--- config.mk ---
export PLATFORM = ihp-sg13g2
export DESIGN_NAME = irq_controller
export DESIGN_NICKNAME = d
export VERILOG_FILES = /design/src/rtl/irq_pkg.sv /design/src/rtl/irq_sync_edge.sv /design/src/rtl/irq_controller.sv
export SDC_FILE = /design/constraint.sdc
export NUM_CORES = 1
export LEC_CHECK = 0
export ABC_CLOCK_PERIOD_IN_PS = 800
export BUFFER_PORTS_ARGS = -buffer_cell sg13g2_buf_4
export CORE_UTILIZATION = 35
export DETAILED_ROUTE_END_ITERATION = 6
export PLACE_DENSITY_LB_ADDON = 0.08
export SLEW_MARGIN = 20
export SYNTH_ARGS = -nofsm -noshare
export SYNTH_HDL_FRONTEND = slang
export SYNTH_SLANG_ARGS = --single-unit
export TNS_END_PERCENT = 50
--- constraint.sdc ---
create_clock -name clock -period 0.8 [get_ports clock]
set_input_delay 0.2 -clock clock [delete_from_list [all_inputs] [get_ports clock]]
set_output_delay 0.2 -clock clock [all_outputs]
set_load 0.05 [all_outputs]
--- src/rtl/irq_pkg.sv ---
// ---------------------------------------------------------------------------
// irq_pkg
//   Shared definitions for the interrupt controller slice:
//     - default number of interrupt sources and default handler base address
//     - FSM state encoding (also exported on the controller's debug port)
//     - lowest_index(): priority helper, lowest set bit wins
// ---------------------------------------------------------------------------
package irq_pkg;

    localparam int          DEFAULT_NUM_SOURCES = 8;
    localparam logic [15:0] DEFAULT_VECTOR_BASE = 16'hFFF0;

    typedef enum logic [1:0] {
        ST_IDLE     = 2'd0,
        ST_REQUEST  = 2'd1,
        ST_COOLDOWN = 2'd2
    } irq_state_e;

    // Returns the index of the lowest set bit of req (0 if req is zero).
    // Scanning from the top down lets the lowest index overwrite the result last.
    function automatic logic [3:0] lowest_index(input logic [15:0] req);
        logic [3:0] idx;
        idx = 4'd0;
        for (int i = 15; i >= 0; i--) begin
            if (req[i]) begin
                idx = 4'(i);
            end
        end
        return idx;
    endfunction

endpackage

--- src/rtl/irq_sync_edge.sv ---
// ---------------------------------------------------------------------------
// irq_sync_edge
//   One-bit synchronizer for an asynchronous level interrupt source, followed
//   by a history flop for rising-edge detection.
//
//   Ports:
//     clock  in   single clock, all flops on posedge
//     reset  in   asynchronous active-low reset, clears all three flops
//     din    in   asynchronous level input
//     rise   out  one-cycle pulse: synchronized input high, history low
//
//   The history flop resets to 0, so a source that is already high when reset
//   is released is reported as a fresh edge.
// ---------------------------------------------------------------------------
module irq_sync_edge (
    input  logic clock,
    input  logic reset,
    input  logic din,
    output logic rise
);

    logic sync1_q;
    logic sync2_q;
    logic hist_q;

    always_ff @(posedge clock or negedge reset) begin
        if (!reset) begin
            sync1_q <= 1'b0;
            sync2_q <= 1'b0;
            hist_q  <= 1'b0;
        end else begin
            sync1_q <= din;
            sync2_q <= sync1_q;
            hist_q  <= sync2_q;
        end
    end

    assign rise = sync2_q & ~hist_q;

endmodule

--- src/rtl/irq_controller.sv ---
// ---------------------------------------------------------------------------
// irq_controller
//   Vectored, fixed-priority interrupt controller.  Each source is
//   synchronized and edge-detected; edges latch into pending bits (merged, not
//   counted).  A three-state FSM (IDLE -> REQUEST -> COOLDOWN) picks the
//   lowest-index pending and enabled source, raises irq with its handler
//   address, waits for the acknowledge and then holds irq low for one cycle.
//
//   Parameters:
//     NUM_SOURCES  number of interrupt sources (2..16)
//     VECTOR_BASE  handler address of source 0; source i uses VECTOR_BASE + i
//
//   Ports:
//     clock         in   single clock, all state on posedge
//     reset         in   asynchronous active-low reset
//     irq_src       in   asynchronous level sources, rising edge = request
//     mask_write    in   one-cycle strobe, loads mask from mask_data
//     mask_data     in   new enable mask (1 = enabled)
//     reset_irq     in   acknowledge, honoured only in REQUEST
//     irq           out  registered interrupt request (1 iff in REQUEST)
//     irq_vector    out  handler address of the in-service source
//     pending       out  registered pending bits
//     active_index  out  index of the in-service source
//     state_dbg     out  current FSM state (irq_state_e encoding)
// ---------------------------------------------------------------------------
module irq_controller
    import irq_pkg::*;
#(
    parameter int          NUM_SOURCES = DEFAULT_NUM_SOURCES,
    parameter logic [15:0] VECTOR_BASE = DEFAULT_VECTOR_BASE
) (
    input  logic                   clock,
    input  logic                   reset,
    input  logic [NUM_SOURCES-1:0] irq_src,
    input  logic                   mask_write,
    input  logic [NUM_SOURCES-1:0] mask_data,
    input  logic                   reset_irq,
    output logic                   irq,
    output logic [15:0]            irq_vector,
    output logic [NUM_SOURCES-1:0] pending,
    output logic [3:0]             active_index,
    output logic [1:0]             state_dbg
);

    // -----------------------------------------------------------------------
    // Per-source synchronizer and edge detector
    // -----------------------------------------------------------------------
    logic [NUM_SOURCES-1:0] rise;

    for (genvar i = 0; i < NUM_SOURCES; i++) begin : g_src
        irq_sync_edge u_sync_edge (
            .clock (clock),
            .reset (reset),
            .din   (irq_src[i]),
            .rise  (rise[i])
        );
    end

    // -----------------------------------------------------------------------
    // State
    // -----------------------------------------------------------------------
    irq_state_e             state_q;
    irq_state_e             state_n;
    logic                   irq_q;
    logic [NUM_SOURCES-1:0] mask_q;
    logic [NUM_SOURCES-1:0] pending_q;
    logic [NUM_SOURCES-1:0] pending_n;
    logic [3:0]             active_q;
    logic [15:0]            vector_q;

    // -----------------------------------------------------------------------
    // Priority selection: only the registered mask is used, so a mask write in
    // the same cycle as an IDLE selection takes effect one cycle later.
    // -----------------------------------------------------------------------
    logic [15:0] req16;
    logic [3:0]  sel;
    logic        any_req;

    always_comb begin
        req16                    = '0;
        req16[NUM_SOURCES-1:0]   = pending_q & mask_q;
        sel                      = lowest_index(req16);
        any_req                  = |req16;
    end

    // -----------------------------------------------------------------------
    // FSM next state.  reset_irq only matters in REQUEST; the mask is not
    // consulted there, so a mask change cannot withdraw a latched request.
    // -----------------------------------------------------------------------
    always_comb begin
        state_n = state_q;
        case (state_q)
            ST_IDLE: begin
                if (any_req) begin
                    state_n = ST_REQUEST;
                end
            end
            ST_REQUEST: begin
                if (reset_irq) begin
                    state_n = ST_COOLDOWN;
                end
            end
            ST_COOLDOWN: begin
                state_n = ST_IDLE;
            end
            default: begin
                state_n = ST_IDLE;
            end
        endcase
    end

    // -----------------------------------------------------------------------
    // Pending bits: acknowledge clears the in-service bit first, then new
    // edges are OR-ed in, so an edge coincident with its own acknowledge wins.
    // -----------------------------------------------------------------------
    always_comb begin
        pending_n = pending_q;
        if (state_q == ST_REQUEST && reset_irq) begin
            for (int i = 0; i < NUM_SOURCES; i++) begin
                if (active_q == 4'(i)) begin
                    pending_n[i] = 1'b0;
                end
            end
        end
        pending_n = pending_n | rise;
    end

    // -----------------------------------------------------------------------
    // Registers
    // -----------------------------------------------------------------------
    always_ff @(posedge clock or negedge reset) begin
        if (!reset) begin
            state_q   <= ST_IDLE;
            irq_q     <= 1'b0;
            mask_q    <= '0;
            pending_q <= '0;
            active_q  <= 4'd0;
            vector_q  <= VECTOR_BASE;
        end else begin
            state_q   <= state_n;
            // irq is its own flop so the output never sees state decode glitches
            irq_q     <= (state_n == ST_REQUEST);
            pending_q <= pending_n;
            if (mask_write) begin
                mask_q <= mask_data;
            end
            // Vector and index only change on selection, so they are stable
            // for the whole time irq is high.  16-bit add wraps by design.
            if (state_q == ST_IDLE && any_req) begin
                active_q <= sel;
                vector_q <= VECTOR_BASE + {12'd0, sel};
            end
        end
    end

    assign irq          = irq_q;
    assign irq_vector   = vector_q;
    assign pending      = pending_q;
    assign active_index = active_q;
    assign state_dbg    = state_q;

endmodule

Word level (Yosys, flattened, before mapping) --
Cells that the tools add are included.
Storage, ports and cells: register bits after elaboration 63, output and inout port bits 31, word-level logic and storage cells 83
Cells by class: add/sub/neg operators 1, eq/ne operators 9, mux-type cells 20, bitwise gates (word level) 18, reduce and logical (&&, ||, !) cells 5
Operators by type and width (number):
- $mux 4 | 6
- $eq 4x3->1 const B | 4
- $and 1x1->1 | 8
- $and 8x8->8 | 1
- $eq 4x2->1 const B | 2
- $mux 1 | 8
- $mux 8 | 1
- $not 1->1 | 8
- $or 8x8->8 | 1
- $reduce_or 8->1 | 1
- $add 5x5->6 const A | 1
- $mux 3 | 2
- $eq 2x1->1 const B | 2
- $eq 4x1->1 const B | 1
- $logic_not 4->1 | 1
- $mux 2 | 2
- $pmux 2 s2 | 1
- $logic_and 1x1->1 | 2
- $logic_not 2->1 | 1

Depth between registers and ports, before layout --
Gate-level depths: netlist of run 1.
depth after elaboration 10, mapped depth 4, gate-level depth less buffers 4

Hierarchy --
A second synthesis of run 1 with hierarchy kept.
Unflattened totals: cells, all modules 137, area, all modules 3133.2 µm²
Modules (own cells, without submodules):
- irq_controller | instances 1, cells each 105, area an instance 1855.9 µm², seq. area each 1028.8 µm²
- irq_sync_edge | instances 8, cells each 4, area an instance 159.7 µm², seq. area each 147.0 µm²

Worst setup path after synthesis of run 1 --
Ideal clock, no wire load.
path type register to register, start register state_q[0] (netlist: state_dbg[0]), end register pending_q[7] (netlist: pending[7]), library setup time 0.120 ns, arrival time 0.830 ns, path slack -0.149 ns, stages on the path, launching flop included 5, buffers on the path 0, cells stage by stage dfrbpq_1 nand2_1 nor2_2 nand4_1 a21o_1
On the way: longest elaborated chain between the ends 4
RTL lines:
- start, declared | RTL line irq_controller.sv:62 | irq_state_e state_q;
- start signal, assigned | RTL line irq_controller.sv:140 | state_q <= state_n;
- $eq 2x1->1 | RTL line irq_controller.sv:118 | if (state_q == ST_REQUEST && reset_irq) begin
- $logic_and 1x1->1 | RTL line irq_controller.sv:118
- $mux 8 | RTL line irq_controller.sv:118
- $or 8x8->8 | RTL line irq_controller.sv:125 | pending_n = pending_n | rise;
- named net pending_n[7] | RTL line irq_controller.sv:67 | logic [NUM_SOURCES-1:0] pending_n;
- end signal, assigned | RTL line irq_controller.sv:143 | pending_q <= pending_n;
- end, declared | RTL line irq_controller.sv:66 | logic [NUM_SOURCES-1:0] pending_q;
The timed path passes the listed nets, and every way through them passes these cells. A chain may end at the register's enable or synchronous reset.

Worst setup path in the final report of run 1 --
start register pending_q[3] (netlist: pending[3]), end register active_q[1] (netlist: active_index[1])
On the way: longest elaborated chain between the ends 5
RTL lines:
- $and 8x8->8 * | RTL line irq_controller.sv:81 | req16[NUM_SOURCES-1:0] = pending_q & mask_q;
- $mux 4 (4 in a row) | RTL line irq_pkg.sv:25 | if (req[i]) begin
- end signal, assigned | RTL line irq_controller.sv:150 | active_q <= sel;
- end, declared | RTL line irq_controller.sv:68 | logic [3:0] active_q;
Mark *: on every way between the ends. The rest lies on a longest branch, timed or not.

==> results of run 1 <==
## timing repair
| item | in CTS | in global routing |
|---|---|---|
| pin swaps | 8 | 13 |
| hold buffers | 0 | 0 |
| setup buffers | 11 | 7 |
| setup endpoints to repair | 16 | 27 |
| gates resized for setup | 41 | 17 |
## metal layers
layer	GRT usage [%]	share of wire, %	up-vias
Metal1	-	-	645
Metal2	13.3	54	538
Metal3	7.85	45	18
Metal5	0	0	-
Metal4	0	1.4	0
## Yosys cell counts
cell and number:
inv_1 8, or3_1 1, buf_1 19, mux2_1 8, nor2_2 1, nand3_1 1
a221oi_1 1, nand2_1 8, o21ai_1 13, tielo 1, nor2_1 2, or2_1 1
tiehi 1, nand2b_1 1, nor2b_1 4, dfrbpq_1 45, and4_1 1, nand4_1 4
a21oi_1 4, a21o_1 5, a22oi_1 6, and2_1 3
## worst reg2reg max path, stage by stage (launching register included)
cell	delay [ns]
dfrbpq_2	0.20
a22oi_1	0.15
buf_2	0.14
buf_2	0.08
a21o_1	0.10
a22oi_1	0.08
## state kept, by name, indices dropped and copies added (netlist names)
| register | cells |
|---|---|
| active_index | 3 |
| g_src.u_sync_edge.hist_q | 8 |
| g_src.u_sync_edge.sync1_q | 8 |
| g_src.u_sync_edge.sync2_q | 8 |
| mask_q | 8 |
| pending | 8 |
| state_dbg | 2 |
## per-stage QoR
step           util [%]  TNS, ns  cell area (µm²)
2_1_floorplan         -  -0.0673             3200
3_3_place_gp       44.8   -0.103             3800
3_5_place_dp       44.8   -0.147             3800
4_1_cts            52.5  -0.0639             4460
5_1_grt            54.8   -0.947             4660
6_report           54.8   -0.192             4660
## power breakdown
| group | switching (mW) | internal, mW |
|---|---|---|
| logic | 1.12 | 1.38 |
| clock network | 0.515 | 0.481 |
| registers | 0.156 | 3.35 |
## layout make-up
cell class | count | share of cell area (%)
repair buffers | 77 | 30.0
inverters | 8 | 0.974
tie cells | 14 | 2.18
flip-flops and latches | 45 | 48.0
multi-input cells | 64 | 15.1
clock inverters | 3 | 0.351
clock buffers | 13 | 3.43
## how the worst max path moves through the flow
stage	startpoint	to	slack, ns	cells after the start
2_1_floorplan	pending[2]	active_index[0]	-0.03	4
3_3_place_gp	reset_irq	pending[2]	-0.04	5
3_5_place_dp	mask_q[6]	active_index[0]	-0.04	4
4_1_cts	pending[3]	pending[3]	-0.02	2
5_1_grt	pending[2]	active_index[1]	-0.12	5
6_report	pending[3]	active_index[1]	-0.07	5
## logic make-up (layout without fill, tap and decap cells)
family | after synthesis | in the layout | share of synthesized area (%)
compound gates | 29 | 29 | 9.63
buf+inv | 27 | 101 | 5.88
flops | 45 | 45 | 71.4
mux | 8 | 8 | 4.70
other cells | 2 | 14 | 0.470
simple gates | 27 | 27 | 7.93
==> summary.md, run 1 <==
| Metric | Value |
|---|---|
| CTS tree | `done` |
| Final-report hold violation count | `0` |
| Commonest non-fill, non-tap cell in the layout | `dfrbpq_1` |
| Worst slack, placed | `-0.0380 ns` |
| Crit path max-delay family | `compound AO/OA/AOI/OAI gates` |
| Total power | `7.00 mW` |
| Die footprint | `16600 µm²` |
| Worst vdd ir | `0.0135 V` |
| Dominant cells by area after synthesis | `dfrbpq_1, mux2_1, buf_1` |
| DIE WIDTH | `129 µm` |
| Core Region | `8490 µm²` |
| Failing checks | `negative setup slack` |
| Worst-case clock buffer depth | `2` |
| Placement Rows | `24` |
| Highest cell delay on the worst timing path | `0.20 ns` |
| Routed len/inst | `26.3 µm` |
| WHS Endpoint | `g_src[5].u_sync_edge.sync1_q` |
| Clock Root Buffer | `buf_4` |
| Most frequent cells in the layout | `dfrbpq_1, buf_4, buf_1` |
| Slack of the critical path | `-0.0737 ns` |
| Yosys cell types | `22` |
| Worst min path class | `in -> reg` |
| Die height | `129 µm` |
| Initial antenna violation count | `0` |
| Register Area | `2230 µm²` |
| Clock sink count | `45` |
| Clock skew | `0.00617 ns` |
| H-Tree Depth | `3` |
| Max FO, Critical Path | `3` |
| Routed vias/inst | `5.36` |
| Synth area leader | `dfrbpq_1` |
| Yosys reg bits | `45` |
| Worst path cell trace | `a22oi_1 -> buf_2 -> buf_2 -> a21o_1 -> a22oi_1` |
| CTS buffer count | `9` |
| Synth Area per Inst | `22.4 µm²` |
| CP Class | `reg -> reg` |
| Final wirelength | `5890 µm` |
| Setup violators final | `7` |
| First-pass GRT wire length | `8730 µm` |
| Pleak | `286 nW` |
| Layout cell share with drive strength beyond 1 | `37.1%` |
| Final min period | `0.874 ns` |
| Yosys top cell area share | `71.4%` |
| Clock transition at path regs | `0.05 ns` |
| YS warnings | `1` |
| Critical Path Source Type | `flip-flop` |
| Fillcell total | `438` |
| R2R cell count | `5` |
| Max-fanout violation count | `0` |
| Hold Crit Start | `irq_src[5]` |
| Ant. Diodes | `0` |
| Area Overhead vs Synth | `50.8%` |
| Reg2reg end | `active_index[1]` |
| Period utilization | `109%` |
| Crit path DAT | `0.97 ns` |
| DR vias | `1201` |
| Crit Reg-Reg Startpoint | `pending[3]` |
| ANT nets after route | `0` |
| Hpwl dp | `4160 µm` |
| RSZ-0062 raised after global routing | `true` |
| Vias in the first global route | `1289` |
| Largest net degree at the start of global routing | `9` |
| DR WL Metal4 | `84 µm` |
| Power Dens Cells | `1500 nW/µm²` |
| I/O pin count | `51` |
| Post-synthesis instance total | `138` |
| Final net count | `239` |
| Port-buffer cells | `36` |
| Grt ovf | `0` |
| Placed insts | `192` |
| Initial Utilization | `36.4%` |
| Tap Cells | `0` |
| DR pass1 iterations | `4` |
| CP Buf/Inv Count | `2` |
| Worst Hold Depth | `1` |
| Final non-filler cell total | `224` |
| Initial DRC count | `48` |
| Max-cap violations | `0` |
| Worst Hold Slack | `0.0521 ns` |
| Outcome | `finished with violations` |
| Max Freq | `1140 MHz` |
| Slew Limit Fails | `0` |
| Mapped cell area | `3090 µm²` |
| Slew @ Worst Pin | `0.179 ns` |
| Seq/Total Area, Yosys | `71.4%` |
| R2r setup slk | `-0.07 ns` |
| Crit path required time | `0.90 ns` |
| DR WL Metal3 | `2630 µm` |
| Drt drc | `0` |
| All-layer global routing usage | `5.12%` |
| Area of the multi-input gates | `702 µm²` |
| Clock latency at the later pin of the worst-skew pair | `0.23 ns` |
| CP endpoint kind | `flip-flop` |
| GP Congestion | `0.490` |
| CP max stage cell | `dfrbpq_2` |
| WL Metal2 | `3180 µm` |
| Slew margin rel. | `92.9%` |
(Power assumes the default switching activity.)
==> run 2: changes to the inputs <==
--- a/config.mk
+++ b/config.mk
@@ -10,6 +10,7 @@
 export CORE_UTILIZATION = 35
 export DETAILED_ROUTE_END_ITERATION = 6
 export PLACE_DENSITY_LB_ADDON = 0.08
+export SETUP_SLACK_MARGIN = 0.02
 export SLEW_MARGIN = 20
 export SYNTH_ARGS = -nofsm -noshare
 export SYNTH_HDL_FRONTEND = slang
==> summary.md, run 2 (same netlist as run 1, synthesis figures left out) <==
| Metric | Value |
|---|---|
| Outcome | `finished with violations` |
| Failing checks | `negative setup slack` |
| Dpl cell area | `3800 µm² (about the same)` |
| R2R cell count | `6 (+1)` |
| Final wirelength | `5850 µm (-0.75%)` |
| Vias in the first global route | `1332 (+3.3%)` |
| Routed vias/inst | `5.36 (unchanged)` |
| Initial DRC count | `48 (unchanged)` |
| Tap Cells | `0 (unchanged)` |
| Clock sink count | `45 (unchanged)` |
| Max FO, Critical Path | `3 (unchanged)` |
| H-Tree Depth | `3 (unchanged)` |
| CP endpoint kind | `primary output` |
| Crit Reg-Reg Startpoint | `pending[5]` |
| Worst slack, placed | `-0.0450 ns (-0.00693 ns)` |
| Period utilization | `107% (-2.3 points)` |
| Setup violators final | `7 (unchanged)` |
| Highest cell delay on the worst timing path | `0.19 ns (about the same)` |
| Fillcell total | `453 (+3.4%)` |
| Initial Utilization | `36.4% (unchanged)` |
| Hpwl dp | `4190 µm (+0.67%)` |
| Slew @ Worst Pin | `0.156 ns (-0.0229 ns)` |
| Final min period | `0.855 ns (-0.0184 ns)` |
| RSZ-0062 raised after global routing | `true` |
| Critical Path Source Type | `flip-flop` |
| DR pass1 iterations | `4 (unchanged)` |
| DR vias | `1201 (unchanged)` |
| Port-buffer cells | `36 (unchanged)` |
| Placement Rows | `24 (unchanged)` |
| Largest net degree at the start of global routing | `9 (unchanged)` |
| Reg2reg end | `active_index[0]` |
| CP max stage cell | `dfrbpq_2` |
| Clock transition at path regs | `0.05 ns (about the same)` |
| Area Overhead vs Synth | `48.7%` |
| Hold Crit Start | `irq_src[4]` |
| Worst path most repeated cell | `buf_8` |
| All-layer global routing usage | `5.18% (+0.056 points)` |
| Routed len/inst | `26.1 µm (-0.75%)` |
| Clock Root Buffer | `buf_4` |
| WHS Endpoint | `g_src[4].u_sync_edge.sync1_q` |
| ANT nets after route | `0 (unchanged)` |
| GP Congestion | `0.499 (+1.8%)` |
| Worst-case clock buffer depth | `2 (unchanged)` |
| Slew margin rel. | `93.8% (+0.91 points)` |
| Worst vdd ir | `0.0130 V (-4.3%)` |
| Final-report hold violation count | `0 (unchanged)` |
| Die footprint | `16600 µm² (unchanged)` |
| Crit path max-delay family | `buffers and inverters` |
| CTS buffer count | `9 (unchanged)` |
| Final core occ | `54.1% (-0.75 points)` |
| Max-fanout violation count | `0 (unchanged)` |
| Layout cell share with drive strength beyond 1 | `37.9% (+0.89 points)` |
| Initial antenna violation count | `0 (unchanged)` |
| Crit path required time | `0.60 ns (-0.30 ns)` |
| Clock skew | `0.00344 ns (-0.00273 ns)` |
| Worst min path class | `in -> reg` |
| Final net count | `239 (unchanged)` |
| CP Class | `reg -> out` |
| Clock latency at the later pin of the worst-skew pair | `0.23 ns (about the same)` |
| First-pass GRT wire length | `8960 µm (+2.6%)` |
| Worst path cell trace | `buf_1 -> buf_8 -> buf_8` |
| Worst Hold Depth | `1 (unchanged)` |
| Ant. Diodes | `0 (unchanged)` |
| DIE WIDTH | `129 µm (unchanged)` |
| Hold buffer count at cts | `0 (unchanged)` |
| Max Freq | `1170 MHz (+2.1%)` |
| Crit path DAT | `0.66 ns (-0.31 ns)` |
| Slew Limit Fails | `0 (unchanged)` |
| CTS tree | `done` |
| Power Dens Cells | `1510 nW/µm² (+0.41%)` |
| Most frequent cells in the layout | `buf_4, dfrbpq_1, buf_1` |
| Max-cap violations | `0 (unchanged)` |
| Drt drc | `0 (unchanged)` |
| Slack of the critical path | `-0.0553 ns (+0.0184 ns)` |
| R2r setup slk | `-0.05 ns (+0.02 ns)` |
| I/O pin count | `51 (unchanged)` |
| CP Buf/Inv Count | `3 (+1)` |
| Post-route design area | `4590 µm² (-1.4%)` |
| Grt ovf | `0 (unchanged)` |
| Die height | `129 µm (unchanged)` |
| Core Region | `8490 µm² (unchanged)` |
| Pleak | `288 nW (+0.46%)` |
run 2: cell types whose count changed in the layout (fill, tap and decap cells not counted):
| cell | previous run | this run |
|---|---|---|
| buf_4 | 28 | 29 |
| buf_2 | 5 | 8 |
| buf_16 | 10 | 8 |
| buf_1 | 28 | 26 |
run 2: worst max-delay path by stage:
stage / cells past startpoint / end / from
after global placement: 5 / pending[6] / reset_irq
after detailed placement: 4 / active_index[0] / pending[7]
after global routing: 4 / active_index[0] / pending[5]
after floorplan: 4 / active_index[0] / pending[2]
after CTS: 4 / active_index[0] / mask_q[5]
final: 3 / pending[5] / pending[5]
run 2: routing by layer:
metal | track usage [%] | wire length [µm] | up-vias
Metal1 | - | - | 645
Metal2 | 13.5 | 3290 | 544
Metal3 | 7.85 | 2510 | 12
Metal4 | 0 | 55 | 0
Metal5 | 0 | 0 | -
run 2: power breakdown:
part	total (mW)	internal (mW)	switching (mW)
combinational	2.44	1.32	1.12
sequential	3.52	3.35	0.167
clock	0.979	0.481	0.498
run 2: worst reg2reg max path: stages (launching register included):
cell and delay [ns]:
dfrbpq_2 0.19, buf_1 0.08, buf_8 0.08, nand2_1 0.04
o21ai_1 0.08, a221oi_1 0.16, o21ai_1 0.10
run 2: area by class of cell:
class                   instances  area, µm²  share of cell area [%]
multi-input cells              64        702                    15.3
tie cells                      14        102                    2.21
flip-flops and latches         45       2230                    48.6
clock buffers                  13        160                    3.48
clock inverters                 3       16.3                   0.356
inverters                       8       45.4                   0.988
repair buffers                 77       1330                    29.0
run 2: timing repair:
item	4_1_cts	5_1_grt
endpoints found under the setup margin	24	29
pin swaps	12	11
cloned	0	0
gates resized for setup	37	16
setup buffers	13	8
run 2: metrics by stage:
stage | instances | power, mW | hold slack, ns | setup TNS (ns)
after floorplan | 150 | 4.38 | 0.184 | -0.0512
after global placement | 189 | 4.98 | 0.185 | -0.0560
after detailed placement | 189 | 5.00 | 0.184 | -0.172
after CTS | 218 | 6.77 | 0.0395 | -0.137
after global routing | 224 | 7.22 | 0.0240 | -1.16
final | 224 | 6.93 | 0.0556 | -0.211
==> run 3: changes to the inputs <==
--- a/config.mk
+++ b/config.mk
@@ -5,6 +5,7 @@
 export SDC_FILE = /design/constraint.sdc
 export NUM_CORES = 1
 export LEC_CHECK = 0
+export ABC_AREA = 1
 export ABC_CLOCK_PERIOD_IN_PS = 800
 export BUFFER_PORTS_ARGS = -buffer_cell sg13g2_buf_4
 export CORE_UTILIZATION = 35
==> summary.md, run 3 <==
| Metric | Value |
|---|---|
| Max Freq | `1270 MHz (+8.5%)` |
| Final-report hold violation count | `0 (unchanged)` |
| Crit path required time | `0.60 ns (about the same)` |
| Routed len/inst | `23.6 µm (-9.6%)` |
| Largest net degree at the start of global routing | `9 (unchanged)` |
| CP Class | `reg -> out` |
| CTS tree | `done` |
| Period utilization | `98.6% (-8.3 points)` |
| Worst slack, placed | `0.00960 ns (+0.0546 ns)` |
| All-layer global routing usage | `4.46% (-0.72 points)` |
| Clock latency at the later pin of the worst-skew pair | `0.23 ns (about the same)` |
| Area Overhead vs Synth | `33.8%` |
| R2r setup slk | `0.03 ns (+0.08 ns)` |
| Commonest non-fill, non-tap cell in the layout | `buf_4` |
| Clock Root Buffer | `buf_4` |
| Clock skew | `0.00457 ns (+0.00113 ns)` |
| Top cells by count, synth | `dfrbpq_1, o21ai_1, buf_1` |
| Port-buffer cells | `36 (unchanged)` |
| Drt drc | `0 (unchanged)` |
| Setup tns final | `0 ns (+0.211 ns)` |
| Layout cell share with drive strength beyond 1 | `44.3% (+6.4 points)` |
| DR pass1 iterations | `4 (unchanged)` |
| Initial DRC count | `40 (-17%)` |
| First-pass GRT wire length | `7700 µm (-14%)` |
| Top_reg_cell synth | `dfrbpq_1` |
| Most common cell in the netlist | `dfrbpq_1` |
| Synth area leader | `dfrbpq_1` |
| Initial antenna violation count | `0 (unchanged)` |
| Mapped cell area | `3120 µm² (+1.1%)` |
| Yosys cell types | `16 (-27%)` |
| Most frequent cells in the layout | `buf_4, dfrbpq_1, nand2_2` |
| GP Congestion | `0.487 (-2.4%)` |
| Placement Rows | `24 (unchanged)` |
| Fillcell total | `463 (+2.2%)` |
| Slew Limit Fails | `0 (unchanged)` |
| Worst vdd ir | `0.00916 V (-29%)` |
| Initial Utilization | `36.6% (+0.20 points)` |
| Final core occ | `48.9% (-5.1 points)` |
| Routed vias/inst | `4.85 (-9.5%)` |
| Final non-filler cell total | `212 (-5.4%)` |
| Seq/Total Area, Yosys | `70.6% (-0.75 points)` |
| Clock sink count | `45 (unchanged)` |
| Final min period | `0.789 ns (-0.0667 ns)` |
| Yosys reg bits | `45 (unchanged)` |
| Dominant cells by area after synthesis | `dfrbpq_1, nand2_2, o21ai_1` |
| DR vias | `1029 (-14%)` |
| Crit Reg-Reg Startpoint | `pending[7]` |
| Hold Crit Start | `irq_src[2]` |
| Pleak | `308 nW (+7.2%)` |
| Core Region | `8530 µm² (+0.51%)` |
| Crit path launch | `pending[7]` |
| Slew margin rel. | `91.6% (-2.2 points)` |
| Slew @ Worst Pin | `0.210 ns (+0.0543 ns)` |
| Final net count | `227 (-5.0%)` |
| Setup violators final | `0 (-7)` |
| H-Tree Depth | `3 (unchanged)` |
| Vias in the first global route | `1148 (-14%)` |
| Post-synthesis instance total | `146 (+5.8%)` |
| I/O pin count | `51 (unchanged)` |
| ANT nets after route | `0 (unchanged)` |
| Crit path DAT | `0.59 ns (-0.07 ns)` |
| CTS buffer count | `9 (unchanged)` |
| DIE WIDTH | `129 µm (+0.38%)` |
| Critical Path Source Type | `flip-flop` |
| Die footprint | `16800 µm² (+0.77%)` |
| Max FO, Critical Path | `2 (-1)` |
| Worst min path class | `in -> reg` |
| Power Dens Cells | `1530 nW/µm² (+1.0%)` |
| Final wirelength | `5000 µm (-14%)` |
| Synth Area per Inst | `21.4 µm² (-4.5%)` |
| Hpwl dp | `3920 µm (-6.5%)` |
| YS warnings | `1 (unchanged)` |
| Worst-case clock buffer depth | `2 (unchanged)` |
| Placed insts | `188 (-0.53%)` |
| Max-fanout violation count | `0 (unchanged)` |
| Tap Cells | `0 (unchanged)` |
| Yosys top cell area share | `70.6% (-0.75 points)` |
| RSZ-0062 raised after global routing | `true` |
| Hold buffer count at cts | `0 (unchanged)` |
| Ant. Diodes | `0 (unchanged)` |
| CP endpoint kind | `primary output` |
| Outcome | `finished clean` |
| Clock transition at path regs | `0.05 ns (about the same)` |
| Die height | `129 µm (+0.38%)` |
| Slack of the critical path | `0.0113 ns (+0.0667 ns)` |
| Grt ovf | `0 (unchanged)` |
| Max-cap violations | `0 (unchanged)` |
==> run 3: timing repair <==
action                                  in CTS  in global routing
gates cloned                                 0                  0
pin swaps                                    0                  0
resized for setup                           18                 10
setup buffers                                4                  4
endpoints found under the setup margin      13                 26
hold endpoints to repair                     0                  0
==> run 3: critical path, cell delays in order (launching register included) <==
cell and delay [ns]:
dfrbpq_2 0.20, buf_8 0.08, buf_16 0.07
==> run 3: per-layer routing <==
metal / GRT usage (%) / wire (µm)
Metal3: 6.45 / 2030
Metal2: 12.1 / 2960
Metal4: 0 / 6
Metal5: 0 / 0
==> run 3: power breakdown <==
part | switching (mW) | internal, mW
registers | 0.200 | 3.38
logic | 1.01 | 0.817
clock network | 0.487 | 0.480
total | 1.70 | 4.68
==> run 3: cells by family after synthesis <==
logic type | Yosys count | synth area share (%)
flip-flops | 45 | 70.6
AND/OR/NAND/NOR | 36 | 10.8
buffers and inverters | 34 | 7.27
AO/OA/AOI/OAI | 21 | 6.16
multiplexers | 8 | 4.65
other | 2 | 0.465
==> run 3: area by class of cell <==
type | count | area, µm² | area share (%)
clock buffers | 13 | 160 | 3.82
flip-flops and latches | 45 | 2230 | 53.4
tie cells | 14 | 102 | 2.43
multi-input cells | 65 | 693 | 16.6
clock inverters | 3 | 16.3 | 0.391
inverters | 15 | 90.7 | 2.17
repair buffers | 57 | 885 | 21.2
==> run 3: stage by stage <==
stage | hold WS (ns) | power [mW] | cell area, µm²
2_1_floorplan | 0.184 | 4.52 | 3230
3_3_place_gp | 0.184 | 5.06 | 3740
3_5_place_dp | 0.184 | 5.07 | 3740
5_1_grt | 0.0243 | 6.66 | 4180
4_1_cts | 0.0458 | 6.33 | 4090
6_report | 0.0571 | 6.37 | 4180
==> run 3: path summary, 6_finish.rpt <==
kind	endpoint	depth (start not counted)
setup reg to reg	active_index[0]	10
hold reg to reg	g_src[1].u_sync_edge.sync2_q	0
min in group asynchronous	g_src[2].u_sync_edge.sync1_q	1
setup / recovery	pending[7]	2
hold / removal	g_src[2].u_sync_edge.sync1_q	1
max in group asynchronous	g_src[4].u_sync_edge.sync1_q	2
